This run uses the ASAP7 PDK with modified .lib files. The gates' delay, capacitance and power values were changed, so the results differ from those of the original ASAP7. The other PDK files (.lef, .gds, wire RC) are unchanged.

==> src/rtl/cache_ctrl.sv <==
// Cache controller for a single cache set. It takes one CPU word request at a
// time and runs the set's compare/access operations. On a miss it writes back a
// dirty victim block, refills the block word by word from memory, and then
// replays the lookup.
//
// state    | meaning
// ---------+------------------------------------------------------------
// IDLE     | waiting for cpu_req
// LOOKUP   | compare-read at the requested tag/word
// WR_HIT   | compare-write of the CPU data (the set marks the block dirty)
// WB_RD    | access-read of victim word k
// WB_MEM   | memory write of victim word k
// FILL_MEM | memory read of requested block word k
// FILL_WR  | access-write of refill word k (valid=1)
// DONE     | one-cycle cpu_ack
module cache_ctrl #(
  parameter int TAG_W  = 5,
  parameter int WORD_W = 2,
  parameter int DATA_W = 16
) (
  input  logic                      clk,
  input  logic                      rst,
  input  logic                      cpu_req,
  input  logic                      cpu_wr,
  input  logic [TAG_W+WORD_W-1:0]   cpu_addr,
  input  logic [DATA_W-1:0]         cpu_wdata,
  output logic [DATA_W-1:0]         cpu_rdata,
  output logic                      cpu_ack,
  output logic                      cpu_busy,
  output logic                      set_enable,
  output logic                      set_comp,
  output logic                      set_write,
  output logic [WORD_W-1:0]         set_word,
  output logic [TAG_W-1:0]          set_tag,
  output logic [DATA_W-1:0]         set_data,
  output logic                      set_valid,
  input  logic                      set_hit,
  input  logic                      set_dirty,
  input  logic                      set_valid_out,
  input  logic [TAG_W-1:0]          set_tag_out,
  input  logic [DATA_W-1:0]         set_data_out,
  input  logic                      set_ack,
  output logic                      mem_req,
  output logic                      mem_wr,
  output logic [TAG_W+WORD_W-1:0]   mem_addr,
  output logic [DATA_W-1:0]         mem_wdata,
  input  logic [DATA_W-1:0]         mem_rdata,
  input  logic                      mem_ack
);

  typedef enum logic [2:0] {
    S_IDLE, S_LOOKUP, S_WR_HIT, S_WB_RD, S_WB_MEM, S_FILL_MEM, S_FILL_WR, S_DONE
  } state_t;

  state_t              state, state_nxt;
  logic                req_wr;
  logic [TAG_W-1:0]    req_tag;
  logic [WORD_W-1:0]   req_word;
  logic [DATA_W-1:0]   req_wdata;
  logic [TAG_W-1:0]    victim_tag;
  logic [DATA_W-1:0]   word_buf;
  logic [DATA_W-1:0]   rdata_q;
  logic [WORD_W-1:0]   k;
  logic                gap;
  logic                set_done, mem_done, lookup_hit, k_max;

  // gap forces one idle cycle on both strobes after any completed transaction
  assign set_done   = set_enable & set_ack;
  assign mem_done   = mem_req & mem_ack;
  assign lookup_hit = set_hit & set_valid_out;
  assign k_max      = &k;

  // State register
  always_ff @(posedge clk or negedge rst) begin
    if (!rst) state <= S_IDLE;
    else      state <= state_nxt;
  end

  // Next-state decode
  always_comb begin
    state_nxt = state;
    case (state)
      S_IDLE:     if (cpu_req) state_nxt = S_LOOKUP;
      S_LOOKUP: begin
        if (set_done) begin
          if (lookup_hit)                     state_nxt = req_wr ? S_WR_HIT : S_DONE;
          else if (set_valid_out & set_dirty) state_nxt = S_WB_RD;
          else                                state_nxt = S_FILL_MEM;
        end
      end
      S_WR_HIT:   if (set_done) state_nxt = S_DONE;
      S_WB_RD:    if (set_done) state_nxt = S_WB_MEM;
      S_WB_MEM:   if (mem_done) state_nxt = k_max ? S_FILL_MEM : S_WB_RD;
      S_FILL_MEM: if (mem_done) state_nxt = S_FILL_WR;
      S_FILL_WR:  if (set_done) state_nxt = k_max ? S_LOOKUP : S_FILL_MEM;
      S_DONE:     state_nxt = S_IDLE;
      default:    state_nxt = S_IDLE;
    endcase
  end

  // Request latch, word counter, victim/refill capture and read-data holding
  always_ff @(posedge clk or negedge rst) begin
    if (!rst) begin
      req_wr     <= 1'b0;
      req_tag    <= '0;
      req_word   <= '0;
      req_wdata  <= '0;
      victim_tag <= '0;
      word_buf   <= '0;
      rdata_q    <= '0;
      k          <= '0;
      gap        <= 1'b0;
    end else begin
      gap <= set_done | mem_done;
      if (state == S_IDLE && cpu_req) begin
        req_wr    <= cpu_wr;
        req_tag   <= cpu_addr[TAG_W+WORD_W-1:WORD_W];
        req_word  <= cpu_addr[WORD_W-1:0];
        req_wdata <= cpu_wdata;
      end
      case (state)
        S_LOOKUP: if (set_done) begin
          k <= '0;
          if (lookup_hit && !req_wr) rdata_q <= set_data_out;
        end
        S_WB_RD: if (set_done) begin
          if (k == '0) victim_tag <= set_tag_out;
          word_buf <= set_data_out;
        end
        S_WB_MEM:   if (mem_done) k <= k + 1'b1;
        S_FILL_MEM: if (mem_done) word_buf <= mem_rdata;
        S_FILL_WR:  if (set_done) k <= k + 1'b1;
        default: ;
      endcase
    end
  end

  // Output decode; everything is zero outside the state that owns it
  always_comb begin
    cpu_rdata  = rdata_q;
    cpu_ack    = 1'b0;
    cpu_busy   = 1'b0;
    set_enable = 1'b0;
    set_comp   = 1'b0;
    set_write  = 1'b0;
    set_word   = '0;
    set_tag    = '0;
    set_data   = '0;
    set_valid  = 1'b0;
    mem_req    = 1'b0;
    mem_wr     = 1'b0;
    mem_addr   = '0;
    mem_wdata  = '0;
    case (state)
      S_LOOKUP: begin
        cpu_busy   = 1'b1;
        set_enable = !gap;
        set_comp   = 1'b1;
        set_word   = req_word;
        set_tag    = req_tag;
      end
      S_WR_HIT: begin
        cpu_busy   = 1'b1;
        set_enable = !gap;
        set_comp   = 1'b1;
        set_write  = 1'b1;
        set_word   = req_word;
        set_tag    = req_tag;
        set_data   = req_wdata;
        set_valid  = 1'b1;
      end
      S_WB_RD: begin
        cpu_busy   = 1'b1;
        set_enable = !gap;
        set_word   = k;
      end
      S_WB_MEM: begin
        cpu_busy  = 1'b1;
        mem_req   = !gap;
        mem_wr    = 1'b1;
        mem_addr  = {victim_tag, k};
        mem_wdata = word_buf;
      end
      S_FILL_MEM: begin
        cpu_busy = 1'b1;
        mem_req  = !gap;
        mem_addr = {req_tag, k};
      end
      S_FILL_WR: begin
        cpu_busy   = 1'b1;
        set_enable = !gap;
        set_write  = 1'b1;
        set_word   = k;
        set_tag    = req_tag;
        set_data   = word_buf;
        set_valid  = 1'b1;
      end
      S_DONE: cpu_ack = 1'b1;
      default: ;
    endcase
  end

endmodule
==> config.mk <==
export PLATFORM = asap7
export DESIGN_NAME = cache_ctrl
export DESIGN_NICKNAME = d
export VERILOG_FILES = /design/src/rtl/cache_ctrl.sv
export SDC_FILE = /design/constraint.sdc
export NUM_CORES = 1
export LEC_CHECK = 0
export BUFFER_PORTS_ARGS = -buffer_cell BUFx2_ASAP7_75t_R
export CAP_MARGIN = 20
export CORE_MARGIN = 1.2
export CORE_UTILIZATION = 53
export CORNER = TC
export DETAILED_ROUTE_END_ITERATION = 10
export PLACE_DENSITY = 0.87
export SYNTH_ARGS = -nofsm -noshare
export SYNTH_HDL_FRONTEND = slang
export SYNTH_SLANG_ARGS = --single-unit
export TC_NLDM_LIB_FILES = /design/modified/asap7sc7p5t_AO_RVT_TT_nldm_211120.lib /design/modified/asap7sc7p5t_INVBUF_RVT_TT_nldm_220122.lib /design/modified/asap7sc7p5t_OA_RVT_TT_nldm_211120.lib /design/modified/asap7sc7p5t_SIMPLE_RVT_TT_nldm_211120.lib /design/modified/asap7sc7p5t_SEQ_RVT_TT_nldm_220123.lib
==> constraint.sdc <==
# times in ps, capacitances in fF
create_clock -name clk -period 290 [get_ports clk]
set_clock_uncertainty 20 [all_clocks]
set_input_delay 14.5 -clock clk [delete_from_list [all_inputs] [get_ports clk]]
set_output_delay 14.5 -clock clk [all_outputs]
set_load 2 [all_outputs]
==> asap7_excerpts/config.mk <==
# Excerpt of asap7/config.mk
# The design's config.mk overrides what is set with ?=.
export DONT_USE_CELLS          = *x1p*_ASAP7* *xp*_ASAP7*
export DONT_USE_CELLS          += SDF* ICG*
export MIN_ROUTING_LAYER       ?= M2
export MIN_CLK_ROUTING_LAYER   ?= M4
export MAX_ROUTING_LAYER       ?= M7
==> asap7_excerpts/tech.lef <==
# Excerpt of asap7/lef/asap7_tech_1x_201209.lef
LAYER M1
  TYPE ROUTING ;
  DIRECTION VERTICAL ;
  PITCH 0.036 ;
  WIDTH 0.018 ;
END M1
LAYER M2
  TYPE ROUTING ;
  DIRECTION HORIZONTAL ;
  WIDTH 0.018 ;
  PITCH 0.045 0.036 ;
END M2
LAYER M3
  TYPE ROUTING ;
  DIRECTION VERTICAL ;
  PITCH 0.036 ;
  WIDTH 0.018 ;
END M3
LAYER M4
  TYPE ROUTING ;
  DIRECTION HORIZONTAL ;
  PITCH 0.048 ;
  WIDTH 0.024 ;
END M4
LAYER M5
  TYPE ROUTING ;
  DIRECTION VERTICAL ;
  PITCH 0.048 ;
  WIDTH 0.024 ;
END M5
LAYER M6
  TYPE ROUTING ;
  DIRECTION HORIZONTAL ;
  PITCH 0.064 ;
  WIDTH 0.032 ;
END M6
LAYER M7
  TYPE ROUTING ;
  DIRECTION VERTICAL ;
  PITCH 0.064 ;
  WIDTH 0.032 ;
  TYPE ROUTING ;
  DIRECTION VERTICAL ;
END M7
# Excerpt of asap7/lef/asap7sc7p5t_28_R_1x_220121a.lef
SITE asap7sc7p5t
  CLASS CORE ;
  SIZE 0.054 BY 0.270 ;
END asap7sc7p5t
==> asap7_excerpts/setRC.tcl <==
# Excerpt of asap7/setRC.tcl
# kohm/um and fF/um, for estimates until the routed wires are extracted.
set_layer_rc -layer M2 -resistance 4.62311E-02 -capacitance 1.84542E-01
set_layer_rc -layer M3 -resistance 3.63251E-02 -capacitance 1.53955E-01
set_layer_rc -layer M4 -resistance 2.03083E-02 -capacitance 1.89434E-01
set_layer_rc -layer M5 -resistance 1.93005E-02 -capacitance 1.71593E-01
set_layer_rc -layer M6 -resistance 1.18619E-02 -capacitance 1.76146E-01
set_layer_rc -layer M7 -resistance 1.25311E-02 -capacitance 1.47030E-01
set_wire_rc -signal -resistance 3.23151E-02 -capacitance 1.73323E-01
set_wire_rc -clock -resistance 5.13971E-02 -capacitance 1.44549E-01
==> asap7_excerpts/modified/cells.lib <==
/* Modified .lib (not the original ASAP7 values) */
/* An excerpt, not the whole library; the values are the modified ones that the flow read. It holds,
   for a selection of cell families, the type with the most instances after synthesis of the first
   run. Some cells of the worst setup path after synthesis of the first run are included. Delay
   tables are given for some arcs of that path, cut to the rows and columns near its slews and
   loads. The other tables are samples, cut to their first index points. All files have the units
   and conditions of the first. Other cells, attributes and tables are omitted. */
/* /design/modified/asap7sc7p5t_AO_RVT_TT_nldm_211120.lib (modified) */
library (asap7sc7p5t_AO_RVT_TT_nldm_211120) {
  delay_model : table_lookup;
  capacitive_load_unit (1,ff);
  leakage_power_unit : "1pW";
  time_unit : "1ps";
  voltage_unit : "1V";
  input_threshold_pct_fall : 50;
  input_threshold_pct_rise : 50;
  nom_voltage : 0.7;
  output_threshold_pct_fall : 50;
  output_threshold_pct_rise : 50;
  slew_lower_threshold_pct_fall : 10;
  slew_lower_threshold_pct_rise : 10;
  slew_upper_threshold_pct_fall : 90;
  slew_upper_threshold_pct_rise : 90;
  lu_table_template (delay_template_7x7_x1) {
    variable_1 : input_net_transition;
    variable_2 : total_output_net_capacitance;
  }
  power_lut_template (power_template_7x7_x1) {
    variable_1 : input_transition_time;
    variable_2 : total_output_net_capacitance;
  }
  cell (AO21x1_ASAP7_75t_R) {
    area : 0.08748;
    leakage_power () {
      value : 297.266;
    }
    pin (Y) {
      direction : output;
      function : "(A1 * A2) + (B)";
      internal_power () {
        related_pin : "B";
        when : "(!A1 * !A2)";
        rise_power (power_template_7x7_x1) {
          index_1 ("5, 10");
          index_2 ("0.72, 1.44");
          values ( \
            "0.102083, 0.106177", \
            "0.0978811, 0.101744" \
          );
        }
      }
    }
    pin (A1) {
      direction : input;
      capacitance : 0.628308;
    }
    pin (A2) {
      direction : input;
      capacitance : 0.644123;
    }
    pin (B) {
      direction : input;
      capacitance : 0.644933;
    }
  }
  cell (AO21x2_ASAP7_75t_R) {
    area : 0.10206;
    pin (Y) {
      direction : output;
      function : "(A1 * A2) + (B)";
      timing () {
        related_pin : "A2";
        timing_sense : positive_unate;
        timing_type : combinational;
        cell_rise (delay_template_7x7_x1) {
          index_1 ("20, 40");
          index_2 ("1.44, 2.88, 5.76");
          values ( \
            "27.611, 31.7342, 38.7681", \
            "33.5547, 37.6727, 44.7561" \
          );
        }
      }
    }
    pin (A1) {
      direction : input;
      capacitance : 0.628663;
    }
    pin (A2) {
      direction : input;
      capacitance : 0.646134;
    }
    pin (B) {
      direction : input;
      capacitance : 0.646864;
    }
  }
}
/* /design/modified/asap7sc7p5t_INVBUF_RVT_TT_nldm_220122.lib (modified) */
library (asap7sc7p5t_INVBUF_RVT_TT_nldm_211120) {
  lu_table_template (delay_template_7x7_x1) {
    variable_1 : input_net_transition;
    variable_2 : total_output_net_capacitance;
  }
  cell (BUFx2_ASAP7_75t_R) {
    area : 0.0729;
    leakage_power () {
      value : 196.453;
    }
    pin (Y) {
      direction : output;
      function : "A";
      timing () {
        related_pin : "A";
        timing_sense : positive_unate;
        timing_type : combinational;
        cell_rise (delay_template_7x7_x1) {
          index_1 ("10, 20, 40");
          index_2 ("2.88, 5.76, 11.52");
          values ( \
            "14.6674, 18.7314, 26.3263", \
            "16.8399, 20.8132, 28.4063", \
            "20.4864, 24.5011, 32.1268" \
          );
        }
      }
    }
    pin (A) {
      direction : input;
      capacitance : 0.550307;
    }
  }
  cell (INVx1_ASAP7_75t_R) {
    area : 0.04374;
    leakage_power () {
      value : 84.412;
    }
    pin (Y) {
      direction : output;
      function : "!A";
      timing () {
        related_pin : "A";
        timing_sense : negative_unate;
        timing_type : combinational;
        cell_rise (delay_template_7x7_x1) {
          index_1 ("5, 10, 20");
          index_2 ("0.72, 1.44, 2.88");
          values ( \
            "4.00615, 5.70792, 9.03379", \
            "5.04563, 6.73722, 10.0415", \
            "6.72406, 8.85579, 12.2755" \
          );
        }
      }
    }
    pin (A) {
      direction : input;
      capacitance : 0.582732;
    }
  }
}
/* /design/modified/asap7sc7p5t_OA_RVT_TT_nldm_211120.lib (modified) */
library (asap7sc7p5t_OA_RVT_TT_nldm_211120) {
  lu_table_template (delay_template_7x7_x1) {
    variable_1 : input_net_transition;
    variable_2 : total_output_net_capacitance;
  }
  cell (OAI22x1_ASAP7_75t_R) {
    area : 0.1458;
    leakage_power () {
      value : 425.784;
    }
    pin (Y) {
      direction : output;
      function : "(!A1 * !A2) + (!B1 * !B2)";
      timing () {
        related_pin : "A1";
        timing_sense : negative_unate;
        timing_type : combinational;
        cell_rise (delay_template_7x7_x1) {
          index_1 ("5, 10, 20");
          index_2 ("0.72, 1.44");
          values ( \
            "11.4598, 14.7404", \
            "12.8423, 16.1326", \
            "15.3764, 18.9673" \
          );
        }
      }
    }
    pin (A1) {
      direction : input;
      capacitance : 1.05957;
    }
    pin (A2) {
      direction : input;
      capacitance : 1.19612;
    }
    pin (B1) {
      direction : input;
      capacitance : 0.968961;
    }
    pin (B2) {
      direction : input;
      capacitance : 1.11057;
    }
  }
}
/* /design/modified/asap7sc7p5t_SIMPLE_RVT_TT_nldm_211120.lib (modified) */
library (asap7sc7p5t_SIMPLE_RVT_TT_nldm_211120) {
  lu_table_template (delay_template_7x7_x1) {
    variable_1 : input_net_transition;
    variable_2 : total_output_net_capacitance;
  }
  power_lut_template (power_template_7x7_x1) {
    variable_1 : input_transition_time;
    variable_2 : total_output_net_capacitance;
  }
  cell (AND2x2_ASAP7_75t_R) {
    area : 0.08748;
    leakage_power () {
      value : 271.113;
    }
    pin (Y) {
      direction : output;
      function : "(A * B)";
    }
    pin (A) {
      direction : input;
      capacitance : 0.507492;
    }
    pin (B) {
      direction : input;
      capacitance : 0.552638;
    }
  }
  cell (AND4x2_ASAP7_75t_R) {
    area : 0.11664;
    pin (Y) {
      direction : output;
      function : "(A * B * C * D)";
      timing () {
        related_pin : "D";
        timing_sense : positive_unate;
        timing_type : combinational;
        cell_rise (delay_template_7x7_x1) {
          index_1 ("10, 20");
          index_2 ("1.44, 2.88");
          values ( \
            "38.2692, 43.1876", \
            "39.9119, 44.841" \
          );
        }
      }
    }
    pin (A) {
      direction : input;
      capacitance : 0.623807;
    }
    pin (B) {
      direction : input;
      capacitance : 0.578713;
    }
    pin (C) {
      direction : input;
      capacitance : 0.576117;
    }
    pin (D) {
      direction : input;
      capacitance : 0.594107;
    }
  }
  cell (AND5x2_ASAP7_75t_R) {
    area : 0.2916;
    pin (Y) {
      direction : output;
      function : "(A * B * C * D * E)";
      timing () {
        related_pin : "E";
        timing_sense : positive_unate;
        timing_type : combinational;
        cell_rise (delay_template_7x7_x1) {
          index_1 ("20, 40");
          index_2 ("5.76, 11.52");
          values ( \
            "54.8172, 68.4678", \
            "57.962, 71.6044" \
          );
        }
      }
    }
    pin (A) {
      direction : input;
      capacitance : 1.04729;
    }
    pin (B) {
      direction : input;
      capacitance : 0.99642;
    }
    pin (C) {
      direction : input;
      capacitance : 1.02671;
    }
    pin (D) {
      direction : input;
      capacitance : 0.994999;
    }
    pin (E) {
      direction : input;
      capacitance : 0.981681;
    }
  }
  cell (NAND2x1_ASAP7_75t_R) {
    area : 0.08748;
    leakage_power () {
      value : 187.945;
    }
    pin (Y) {
      direction : output;
      function : "(!A) + (!B)";
      timing () {
        related_pin : "A";
        timing_sense : negative_unate;
        timing_type : combinational;
        cell_rise (delay_template_7x7_x1) {
          index_1 ("5, 10");
          index_2 ("0.72, 1.44, 2.88");
          values ( \
            "6.01872, 7.73795, 11.0912", \
            "7.01365, 8.78932, 12.1314" \
          );
        }
      }
    }
    pin (A) {
      direction : input;
      capacitance : 1.12881;
    }
    pin (B) {
      direction : input;
      capacitance : 1.12898;
    }
  }
  cell (NOR2x1_ASAP7_75t_R) {
    area : 0.08748;
    leakage_power () {
      value : 147.713;
    }
    pin (Y) {
      direction : output;
      function : "(!A * !B)";
      timing () {
        related_pin : "A";
        timing_sense : negative_unate;
        timing_type : combinational;
        cell_rise (delay_template_7x7_x1) {
          index_1 ("5, 10, 20");
          index_2 ("0.72, 1.44, 2.88");
          values ( \
            "8.54645, 11.13, 16.2197", \
            "9.93105, 12.535, 17.6512", \
            "12.1294, 15.0269, 20.1705" \
          );
        }
      }
      internal_power () {
        related_pin : "B";
        rise_power (power_template_7x7_x1) {
          index_1 ("5, 10, 20");
          index_2 ("0.72, 1.44");
          values ( \
            "0.139129, 0.141856", \
            "0.134718, 0.138914", \
            "0.13169, 0.133926" \
          );
        }
      }
    }
    pin (A) {
      direction : input;
      capacitance : 1.06144;
    }
    pin (B) {
      direction : input;
      capacitance : 1.07821;
    }
  }
  cell (OR2x2_ASAP7_75t_R) {
    area : 0.08748;
    pin (Y) {
      direction : output;
      function : "(A) + (B)";
      timing () {
        related_pin : "A";
        timing_sense : positive_unate;
        timing_type : combinational;
        cell_rise (delay_template_7x7_x1) {
          index_1 ("5, 10");
          index_2 ("1.44, 2.88");
          values ( \
            "15.8866, 18.7834", \
            "17.4014, 20.3119" \
          );
        }
      }
    }
    pin (A) {
      direction : input;
      capacitance : 0.668866;
    }
    pin (B) {
      direction : input;
      capacitance : 0.687408;
    }
  }
  cell (OR3x1_ASAP7_75t_R) {
    area : 0.08748;
    leakage_power () {
      value : 151.143;
    }
    pin (Y) {
      direction : output;
      function : "(A) + (B) + (C)";
    }
    pin (A) {
      direction : input;
      capacitance : 0.780792;
    }
    pin (B) {
      direction : input;
      capacitance : 0.730042;
    }
    pin (C) {
      direction : input;
      capacitance : 0.730419;
    }
  }
  cell (TIEHIx1_ASAP7_75t_R) {
    area : 0.04374;
    leakage_power () {
      value : 1.37663;
    }
    pin (H) {
      direction : output;
      function : "1";
    }
  }
  cell (XNOR2x2_ASAP7_75t_R) {
    area : 0.16038;
    leakage_power () {
      value : 669.4;
    }
    pin (Y) {
      direction : output;
      function : "(A * B) + (!A * !B)";
      timing () {
        related_pin : "A";
        timing_sense : positive_unate;
        timing_type : combinational;
        when : "B";
        cell_rise (delay_template_7x7_x1) {
          index_1 ("5, 10, 20");
          index_2 ("1.44, 2.88, 5.76");
          values ( \
            "20.78, 24.287, 30.3094", \
            "21.8756, 25.3821, 31.4058", \
            "24.009, 27.5038, 33.5051" \
          );
        }
      }
    }
    pin (A) {
      direction : input;
      capacitance : 1.34226;
    }
    pin (B) {
      direction : input;
      capacitance : 1.29768;
    }
  }
}
/* /design/modified/asap7sc7p5t_SEQ_RVT_TT_nldm_220123.lib (modified) */
library (asap7sc7p5t_SEQ_RVT_TT_nldm_220123) {
  lu_table_template (delay_template_7x7) {
    variable_1 : input_net_transition;
    variable_2 : total_output_net_capacitance;
  }
  power_lut_template (passive_power_template_7x1) {
    variable_1 : input_transition_time;
  }
  cell (DFFASRHQNx1_ASAP7_75t_R) {
    area : 0.37908;
    leakage_power () {
      value : 626.164;
    }
    pin (QN) {
      direction : output;
      function : "IQN";
      timing () {
        related_pin : "CLK";
        timing_sense : non_unate;
        timing_type : rising_edge;
        cell_rise (delay_template_7x7) {
          index_1 ("5, 10, 20");
          index_2 ("0.72, 1.44, 2.88");
          values ( \
            "48.2088, 53.0842, 61.1015", \
            "49.8301, 54.7039, 62.7266", \
            "52.9841, 57.8742, 65.8883" \
          );
        }
      }
    }
    pin (CLK) {
      direction : input;
      capacitance : 0.587882;
      internal_power () {
        when : "(!D * !RESETN * !SETN * !QN)";
        rise_power (passive_power_template_7x1) {
          index_1 ("5, 10");
          values ( \
            "0.288375, 0.285237" \
          );
        }
      }
    }
    pin (D) {
      direction : input;
      capacitance : 0.713332;
    }
    pin (RESETN) {
      direction : input;
      capacitance : 0.939533;
    }
    pin (SETN) {
      direction : input;
      capacitance : 1.3709;
    }
    ff (IQN,IQNN) {
      clear : "!SETN";
      clocked_on : "CLK";
      next_state : "!D";
      preset : "!RESETN";
    }
  }
}
(results with the modified .lib)
======== Cells and area after synthesis of the first run, for the excerpt's cell types ========
instances and area
  library cell                   count  area (sq um)
  NOR2x1                         68     5.949
  DFFASRHQNx1                    67     25.398
  AO21x1                         53     4.636
  INVx1                          28     1.225
  BUFx2                          27     1.968
  NAND2x1                        26     2.274
  AND2x2                         25     2.187
  OAI22x1                        22     3.208
  AO21x2                         14     1.429
  OR3x1                          6      0.525
  OR2x2                          4      0.350
  AND5x2                         2      0.583
  XNOR2x2                        1      0.160
  AND4x2                         1      0.117
  TIEHIx1                        1      0.044
  types not in the excerpt (14)  50     5.540
  all cells                      395    55.594

======== Worst setup path after synthesis of the first run, arc by arc ========
OpenSTA, ideal clock, no wires.
start of the path
  kind .................................... register to register
  launch clock arrival .................... 0.0 ps
arcs
  library cell  arc        edges         slew at the input (ps)  load capacitance (fF)  cell delay (ps)  output arrival (ps)
  DFFASRHQNx1   CLK -> QN  rise -> rise  0.0                     1.24                   50.1             50.1
  BUFx6f        A -> Y     rise -> rise  22.8                    6.54                   15.5             65.6
  OR2x2         A -> Y     rise -> rise  9.3                     1.73                   17.8             83.3
  AND4x2        D -> Y     rise -> rise  10.5                    2.60                   42.3             125.6
  AND5x2        E -> Y     rise -> rise  23.1                    5.18                   53.9             179.6
  BUFx2         A -> Y     rise -> rise  34.2                    6.46                   24.4             203.9
  AO21x2        A2 -> Y    rise -> rise  21.3                    0.71                   25.9             229.9
end of the path
  arrival time ............................ 229.9 ps
  required time ........................... 252.1 ps
  setup slack ............................. 22.2 ps

(results with the modified .lib)
==> results of run 1 <==
-- worst paths after layout --
kind                                             to  slack [ps]  cells after the start
max                        cpu_rdata[7]$_DFFE_PN0P_          -4                      7
max reg2reg                cpu_rdata[7]$_DFFE_PN0P_          -4                      7
min                        word_buf[10]$_DFFE_PN0P_           1                      4
min reg2reg                 word_buf[1]$_DFFE_PN0P_          52                      2
max in group asynchronous             gap$_DFF_PN0_         174                      8
min in group asynchronous  cpu_rdata[8]$_DFFE_PN0P_           7                      7
-- repair_timing --
action / CTS / global route
resized for setup: 0 / 16
hold buffers: 136 / 73
hold endpoints to repair: 130 / 86
setup buffers: 0 / 4
setup endpoints to repair: 0 / 39
-- metal layers --
layer  GRT usage  routed length, µm
M7             0                  0
M6             0                  0
M5        0.0364                 68
M4        0.0486                262
M3         0.242                941
M2         0.251                520
-- power by group --
group | total, mW | switching, mW | internal, mW | leakage (nW)
Clock | 0.171 | 0.127 | 0.0442 | 2.09
Sequential | 0.648 | 0.152 | 0.496 | 26.8
Combinational | 1.06 | 0.549 | 0.515 | 93.6
-- cell families (layout without fill, tap and decap cells) --
logic type / count (synthesis) / count (layout)
buffers and inverters: 60 / 416
DFF: 67 / 67
and+or+nand+nor: 145 / 145
AOI/OAI and AO/OA: 121 / 121
xor gates and xnor gates: 1 / 1
other: 1 / 67
-- state kept, by name, indices dropped and copies added, names as in the netlist, 2 cells and up --
| name | flops |
|---|---|
| req_wdata | 16 |
| word_buf | 16 |
| cpu_rdata | 16 |
| state | 3 |
| req_word | 2 |
| victim_tag | 5 |
| k | 2 |
| req_tag | 5 |
-- through the flow --
step                      total power, mW  cell area, µm²  cells   util  setup slack [ps]
final                                1.88            88.3    891  0.871             -4.46
after global routing                 1.94            88.3    891  0.871             -5.24
after CTS                            1.80            81.4    813  0.803              1.35
after detailed placement             1.54            70.0    661  0.691              8.88
after global placement               1.52            70.0    661  0.691              14.6
after floorplan                      1.31            58.5    461      -              22.2
-- critical path, stage by stage (launching register included) --
cell and delay [ps]:
DFFASRHQNx1 67, BUFx3 22, NAND2x1 10, AND4x2 43
AND5x2 41, BUFx10 19, NOR2x2 16, AO21x2 31
-- area by class of cell --
cell class	count	area, µm²
clock buffer	9	0.656
tie	67	2.93
tap	74	2.16
fill	351	13.1
inverter	29	1.28
clock inverter	7	0.831
multi-input combinational	267	26.9
timing repair buffer	371	28.2
sequential	67	25.4
-- layout by cell type (no fill, tap or decap), drive strengths merged, types with 3 or more instances in the layout --
| cell type | count |
|---|---|
| OAI21 | 3 |
| INV | 35 |
| TIEHI | 67 |
| AO32 | 3 |
| OA211 | 5 |
| OA21 | 17 |
| OR3 | 6 |
| AO21 | 67 |
| AND5 | 3 |
| AND2 | 25 |
| AND4 | 3 |
| DFFASRHQN | 67 |
| OAI22 | 22 |
| BUF | 380 |
| NOR2 | 68 |
| AND3 | 8 |
| OR2 | 4 |
| NAND2 | 26 |
==> results.tsv, run 1 <==
metric	value	unit
worst hold start	mem_rdata[10]	
core region area	101	µm²
Final #Nets	881	
Async SR Flop Fraction	1.00	
endpoint class of the critical path	flop	
max-slew violation count	0	
Hold WC Path Type	in -> reg	
largest net degree at the start of global routing	68	
top cells by area, synth	DFFASRHQNx1 46%, NOR2x1 11%, AO21x1 8.3%	
WP data arrival	312	ps
Yosys reg bits	67	
drt wl/cell	2.01	µm
worst hold slack	1.05	ps
RSZ-0062 raised after global routing	true	
io pins	139	
Starting DRT DRC Count	172	
main combinational cell family by area after synthesis	simple AND/OR/NAND/NOR gates	
Sink Count	67	
max_cap viols	0	
crit-path max FO	32	
clock-pin slew on the worst setup and hold paths	29	ps
Synth Warn #	1	
top-count cell post-synth	NOR2x1	
leak pwr	123	nW
port buffer count	138	
Final min period	294	ps
outcome	finished, violations left	
chip width	12.6	µm
P per Cell Area	21300	nW/µm²
simple-gate area share of the yosys netlist	0.239	
vias in the first global route	5081	
CTS Buf Count	9	
number of H-tree levels	3	
Residual DRC	0	
Std-Cell Rows	37	
worst slew pin tran	93.5	ps
mean area per synthesized cell	0.141	µm²
failing checks	setup timing	
Adder-Cell Fraction of Synth Area	0	
share of post-route cells with drive strength above 1	0.572	
setup violators final	9	
Cell Area, Synth	55.6	µm²
die area	160	µm²
synthesis-to-layout area growth	58.9	%
FMAX	3400	MHz
Post-Syn Instances	395	
clock latency at the later pin of the worst-skew pair	43	ps
routed vias/inst	6.43	
XOR/XNOR Fraction of Synth Area	0.00288	
Total Routed Length	1790	µm
Diodes inserted	0	
Setup crit start	state[0]$_DFFE_PN0P_	
Reg-to-Reg Start	state[0]$_DFFE_PN0P_	
via count	5726	
critical path class	reg -> reg	
Top FF cell, synth	DFFASRHQNx1	
register area share after synthesis	0.457	
Crit path required time	308	ps
startpoint class of the critical path	flop	
headroom to the max-slew limit	0.708	
GR Util All Layers	0.118	
placer congestion estimate	0.569	
CTS tree	built	
Routed Antenna Nets	0	
Synth top area share	0.457	
first-pass GRT wire length	2480	µm
die height	12.6	µm
setup tns final	-17.3	ps
number of distinct library cells after synthesis	29	
buffer depth of the longest clock path	2	
worst setup margin	-4.46	ps
Post-synth top cells	68 x NOR2x1, 67 x DFFASRHQNx1, 53 x AO21x1, 28 x INVx1, 27 x BUFx2	
Fin. Hold Viols	0	
total grt overflow	0	
initial core utilization	0.548	
highest ir drop seen on vdd	8.27	mV
post-synthesis compound-gate area fraction	0.232	
Final Cycle Share	1.02	
Detailed Place HPWL	1040	µm
Root Buffer	BUFx2	
first-pass detailed-route iteration total	4	
top cell type by total area after synthesis	DFFASRHQNx1	
No activity file was read; power rests on OpenSTA's default activity.
==> inputs of run 2 (changes only) <==
- clock period: 290 -> 297 ps (I/O delays scaled with it)
(results with the modified .lib)
==> run 2 against run 1 <==
Net effect: the run now ends clean; setup slack better by 9.7 ps; critical path type unchanged; non-clock buffer count shrank 30; combinational power is 4% lower; utilization down 3.5 points; count of clock-buffer cells in the layout grew 1; flip-flop and latch count unchanged; die area is the same; largest cell class is now multi-input combinational cells; global-route usage increased by 0.080 points; cell area fell by 4.0%; register-to-register slack better by 9.7 ps.
==> results.tsv, run 2 (same netlist as run 1, synthesis figures left out) <==
metric	value	unit
most common cell after layout, fill and taps aside	BUFx2	
max_cap viols	0	
largest net degree at the start of global routing	49	
placer congestion estimate	0.571	
CTS tree	built	
Std-Cell Rows	37	
port buffer count	138	
Final #Nets	851	
flop-to-flop setup slack	5	ps
first-pass GRT wire length	2480	µm
RR Endpoint	cpu_rdata[11]$_DFFE_PN0P_	
Sink Count	67	
total grt overflow	0	
M3 wire length	854	µm
Reg-to-Reg Start	state[0]$_DFFE_PN0P_	
Final min period	292	ps
M4 WL	257	µm
critical path class	reg -> reg	
CTS Buf Count	9	
die height	12.6	µm
Starting DRT DRC Count	126	
hold depth	5	
leak pwr	117	nW
critical path, cell by cell	BUFx3, NAND2x1, AND4x2, AND5x2, BUFx6f, AO21x2, BUFx2	
initial core utilization	0.548	
total power	1.81	mW
endpoint class of the critical path	flop	
Residual DRC	0	
slowest CP cell	DFFASRHQNx1	
core region area	101	µm²
number of H-tree levels	3	
Core Util, Final	0.836	
first-pass detailed-route iteration total	3	
Diodes inserted	0	
dpl cell area	70.0	µm²
die area	160	µm²
Detailed Place HPWL	1050	µm
Routed Antenna Nets	0	
WP data arrival	300	ps
commonest non-fill, non-tap cells in the layout	331 x BUFx2, 68 x NOR2x1, 67 x DFFASRHQNx1, 67 x TIEHIx1, 53 x AO21x1	
Final Instance Area	84.8	µm²
Hold WC Path Type	in -> reg	
crit-path max FO	32	
routed vias/inst	6.36	
worst hold start	cpu_wdata[7]	
buffer depth of the longest clock path	2	
worst slew pin tran	163	ps
Final Cycle Share	0.982	
setup tns final	0	ps
Total Routed Length	1690	µm
chip width	12.6	µm
setup violators final	0	
clock latency at the later pin of the worst-skew pair	44	ps
max-slew violation count	0	
FMAX	3430	MHz
Largest stage delay, worst path	61	ps
highest ir drop seen on vdd	8.95	mV
worst hold slack	0.992	ps
Fin. Hold Viols	0	
outcome	completed	
Crit path required time	306	ps
synthesis-to-layout area growth	52.5	%
Root Buffer	BUFx2	
FF-to-FF path depth	7	
fillers	421	
share of post-route cells with drive strength above 1	0.542	
P per Cell Area	21400	nW/µm²
vias in the first global route	4998	
clock-pin slew on the worst setup and hold paths	27	ps
io pins	139	
GR Util All Layers	0.119	
startpoint class of the critical path	flop	
Min-Delay Endpoint	req_wdata[7]$_DFFE_PN0P_	
headroom to the max-slew limit	0.490	
WL M2	507	µm
via count	5468	
drt wl/cell	1.96	µm
run 2: what timing repair did:
item | 4_1_cts | 5_1_grt
hold buffers | 138 | 46
setup endpoints to repair | 1 | 11
pin swaps | 0 | 0
setup buffers | 0 | 1
hold endpoints to repair | 104 | 42
resized for setup | 1 | 0
run 2: critical path: cells and delay by family (launching register included):
| family | cells | cell delay [ps] |
|---|---|---|
| buffers and inverters | 3 | 53 |
| and+or+nand+nor | 3 | 99 |
| DFF | 1 | 61 |
| AOI/OAI and AO/OA | 1 | 33 |
run 2: where the power goes:
| group | internal, mW | switching (mW) |
|---|---|---|
| Combinational | 0.494 | 0.526 |
| Sequential | 0.485 | 0.142 |
| Clock | 0.0563 | 0.110 |
| Total | 1.03 | 0.778 |
run 2: how the worst max path moves through the flow:
stage,slack [ps],start,end,depth (start not counted)
after floorplan,29,state[2]$_DFFE_PN0P_,cpu_rdata[10]$_DFFE_PN0P_,6
after global placement,22,state[0]$_DFFE_PN0P_,cpu_rdata[8]$_DFFE_PN0P_,7
after detailed placement,16,state[0]$_DFFE_PN0P_,cpu_rdata[11]$_DFFE_PN0P_,6
after CTS,3,state[0]$_DFFE_PN0P_,cpu_rdata[11]$_DFFE_PN0P_,7
after global routing,-3,state[0]$_DFFE_PN0P_,cpu_rdata[8]$_DFFE_PN0P_,7
final,5,state[0]$_DFFE_PN0P_,cpu_rdata[11]$_DFFE_PN0P_,7
run 2: area by class of cell:
type | instances | area [µm²] | share of cell area
inverters | 29 | 1.30 | 0.0153
clock inverters | 5 | 0.277 | 0.00327
flip-flops and latches | 67 | 25.4 | 0.300
multi-input cells | 267 | 26.3 | 0.310
clock buffers | 10 | 0.977 | 0.0115
repair buffers | 341 | 25.4 | 0.300
well taps | 74 | 2.16 | 0.0255
tie cells | 67 | 2.93 | 0.0346
run 2: metal layers:
| metal | part of all wire | global-route usage |
|---|---|---|
| M7 | 0 | 0 |
| M6 | 0 | 0 |
| M5 | 0.039 | 0.0384 |
| M4 | 0.15 | 0.0430 |
| M3 | 0.51 | 0.243 |
| M2 | 0.30 | 0.257 |
run 2: per-stage QoR:
stage	worst slack, ps	cells
finish	5.20	860
detailed placement	15.7	660
CTS	2.73	813
global placement	21.9	660
global route	-2.60	860
floorplan	29.2	461
==> inputs of run 3 (changes only) <==
- CELL_PAD_IN_SITES_DETAIL_PLACEMENT: default -> 0
- CELL_PAD_IN_SITES_GLOBAL_PLACEMENT: default -> 2
- CORE_UTILIZATION: 53 -> 33
- PLACE_DENSITY: 0.87 -> 0.85
(results with the modified .lib)
==> run 3 against run 2 <==
Net effect: via count fell by 7.6%; first-iteration DRC count increased by 7.9%; flip-flop and latch count did not move; fmax rose by 1.6%; count of clock-buffer cells in the layout is the same; sequential share of layout area grew 0.18 points; critical endpoint is now cpu_rdata[10]$_DFFE_PN0P_; largest power group unchanged.
==> results.tsv, run 3 (same netlist as run 1, synthesis figures left out) <==
metric	value	unit
worst slew pin tran	84.9	ps
clock latency at the later pin of the worst-skew pair	41	ps
CTS Buf Count	9	
max-slew violation count	0	
outcome	completed	
startpoint class of the critical path	flop	
area of the multi-input gates	26.3	µm²
FF-to-FF path depth	6	
Min-Delay Endpoint	word_buf[5]$_DFFE_PN0P_	
die height	15.4	µm
core region area	164	µm²
Crit path required time	301	ps
GR Util All Layers	0.0793	
commonest non-fill, non-tap cells in the layout	299 x BUFx2, 68 x NOR2x1, 67 x DFFASRHQNx1, 67 x TIEHIx1, 53 x AO21x1	
placed cells	682	
Total Routed Length	1560	µm
hold depth	3	
endpoint class of the critical path	flop	
leak pwr	116	nW
total grt overflow	0	
chip width	15.4	µm
number of H-tree levels	3	
Std-Cell Rows	47	
drt wl/cell	1.82	µm
first-pass detailed-route iteration total	4	
clock-pin slew on the worst setup and hold paths	16	ps
RR Endpoint	cpu_rdata[10]$_DFFE_PN0P_	
fillers	901	
Final min period	287	ps
headroom to the max-slew limit	0.735	
die area	237	µm²
highest ir drop seen on vdd	4.58	mV
worst hold start	mem_rdata[5]	
Routed Antenna Nets	0	
vias in the first global route	4996	
initial core utilization	0.339	
most common cell after layout, fill and taps aside	BUFx2	
worst hold slack	1.24	ps
Reg-to-Reg Start	state[1]$_DFFE_PN0P_	
io pins	139	
Root Buffer	BUFx4	
Non-Filler Instances	859	
Residual DRC	0	
Diodes inserted	0	
CTS tree	built	
pre-CTS setup slack	11.0	ps
setup violators final	0	
share of post-route cells with drive strength above 1	0.529	
via count	5051	
synthesis-to-layout area growth	51.6	%
Sink Count	67	
worst setup margin	9.88	ps
Hold WC Path Type	in -> reg	
critical path class	reg -> reg	
placer congestion estimate	0.545	
flop-to-flop setup slack	10	ps
Setup crit start	state[1]$_DFFE_PN0P_	
largest net degree at the start of global routing	46	
Starting DRT DRC Count	136	
port buffer count	138	
P per Cell Area	21300	nW/µm²
Fin. Hold Viols	0	
Reg area	25.4	µm²
FMAX	3480	MHz
routed vias/inst	5.88	
WP data arrival	291	ps
Final Cycle Share	0.967	
buffer depth of the longest clock path	2	
Final #Nets	831	
max_cap viols	0	
crit-path max FO	32	
first-pass GRT wire length	2370	µm
Detailed Place HPWL	1110	µm
## run 3: layout make-up
cell class | count | share of cell area
Clock inverter | 4 | 0.00294
Multi-Input combinational cell | 267 | 0.312
Sequential cell | 67 | 0.301
Timing Repair Buffer | 321 | 0.286
Tie cell | 67 | 0.0348
Clock buffer | 10 | 0.0147
Inverter | 29 | 0.0154
Tap cell | 94 | 0.0325
## run 3: where the power goes
part           internal [mW]  switching [mW]  total, mW
sequential             0.487           0.135      0.622
clock                 0.0810           0.111      0.192
combinational          0.480           0.504      0.983
## run 3: worst max-delay path: stages, from the launching register on
cell and delay, ps:
DFFASRHQNx1 66, BUFx3 18, NAND2x1 9, AND4x2 45, AND5x2 45, BUFx6f 19, AO21x2 35
## run 3: what timing repair did
action                                 CTS  global route
gates resized for setup                  1             2
setup buffers                            0             2
endpoints found under the hold margin   83            21
gates cloned                             0             0
pin swaps                                0             0
setup endpoints to repair                1            19
hold buffers                           140            21
## run 3: through the flow
step,total power [mW],cell area (µm²),setup TNS [ps],utilization
2_1_floorplan,1.28,58.5,0,-
3_3_place_gp,1.50,70.8,0,0.432
3_5_place_dp,1.50,70.8,0,0.432
4_1_cts,1.79,82.5,0,0.504
5_1_grt,1.87,84.3,-0.693,0.515
6_report,1.80,84.3,0,0.515
## run 3: how the worst max path moves through the flow
stage	slack [ps]	depth (start not counted)	end
2_1_floorplan	29	6	cpu_rdata[10]$_DFFE_PN0P_
3_3_place_gp	15	6	cpu_rdata[10]$_DFFE_PN0P_
3_5_place_dp	11	5	cpu_rdata[10]$_DFFE_PN0P_
4_1_cts	3	6	mem_addr[2]
5_1_grt	-0.7	6	mem_addr[2]
6_report	10	6	cpu_rdata[10]$_DFFE_PN0P_
## run 3: metal layers
layer	part of all wire	track usage	wire (µm)	vias up
M3	0.50	0.166	780	269
M1	-	-	-	1981
M6	0	0	0	0
M2	0.37	0.169	576	2718
M5	0.045	0.0235	70	0
M7	0	0	0	-
M4	0.087	0.0258	136	83
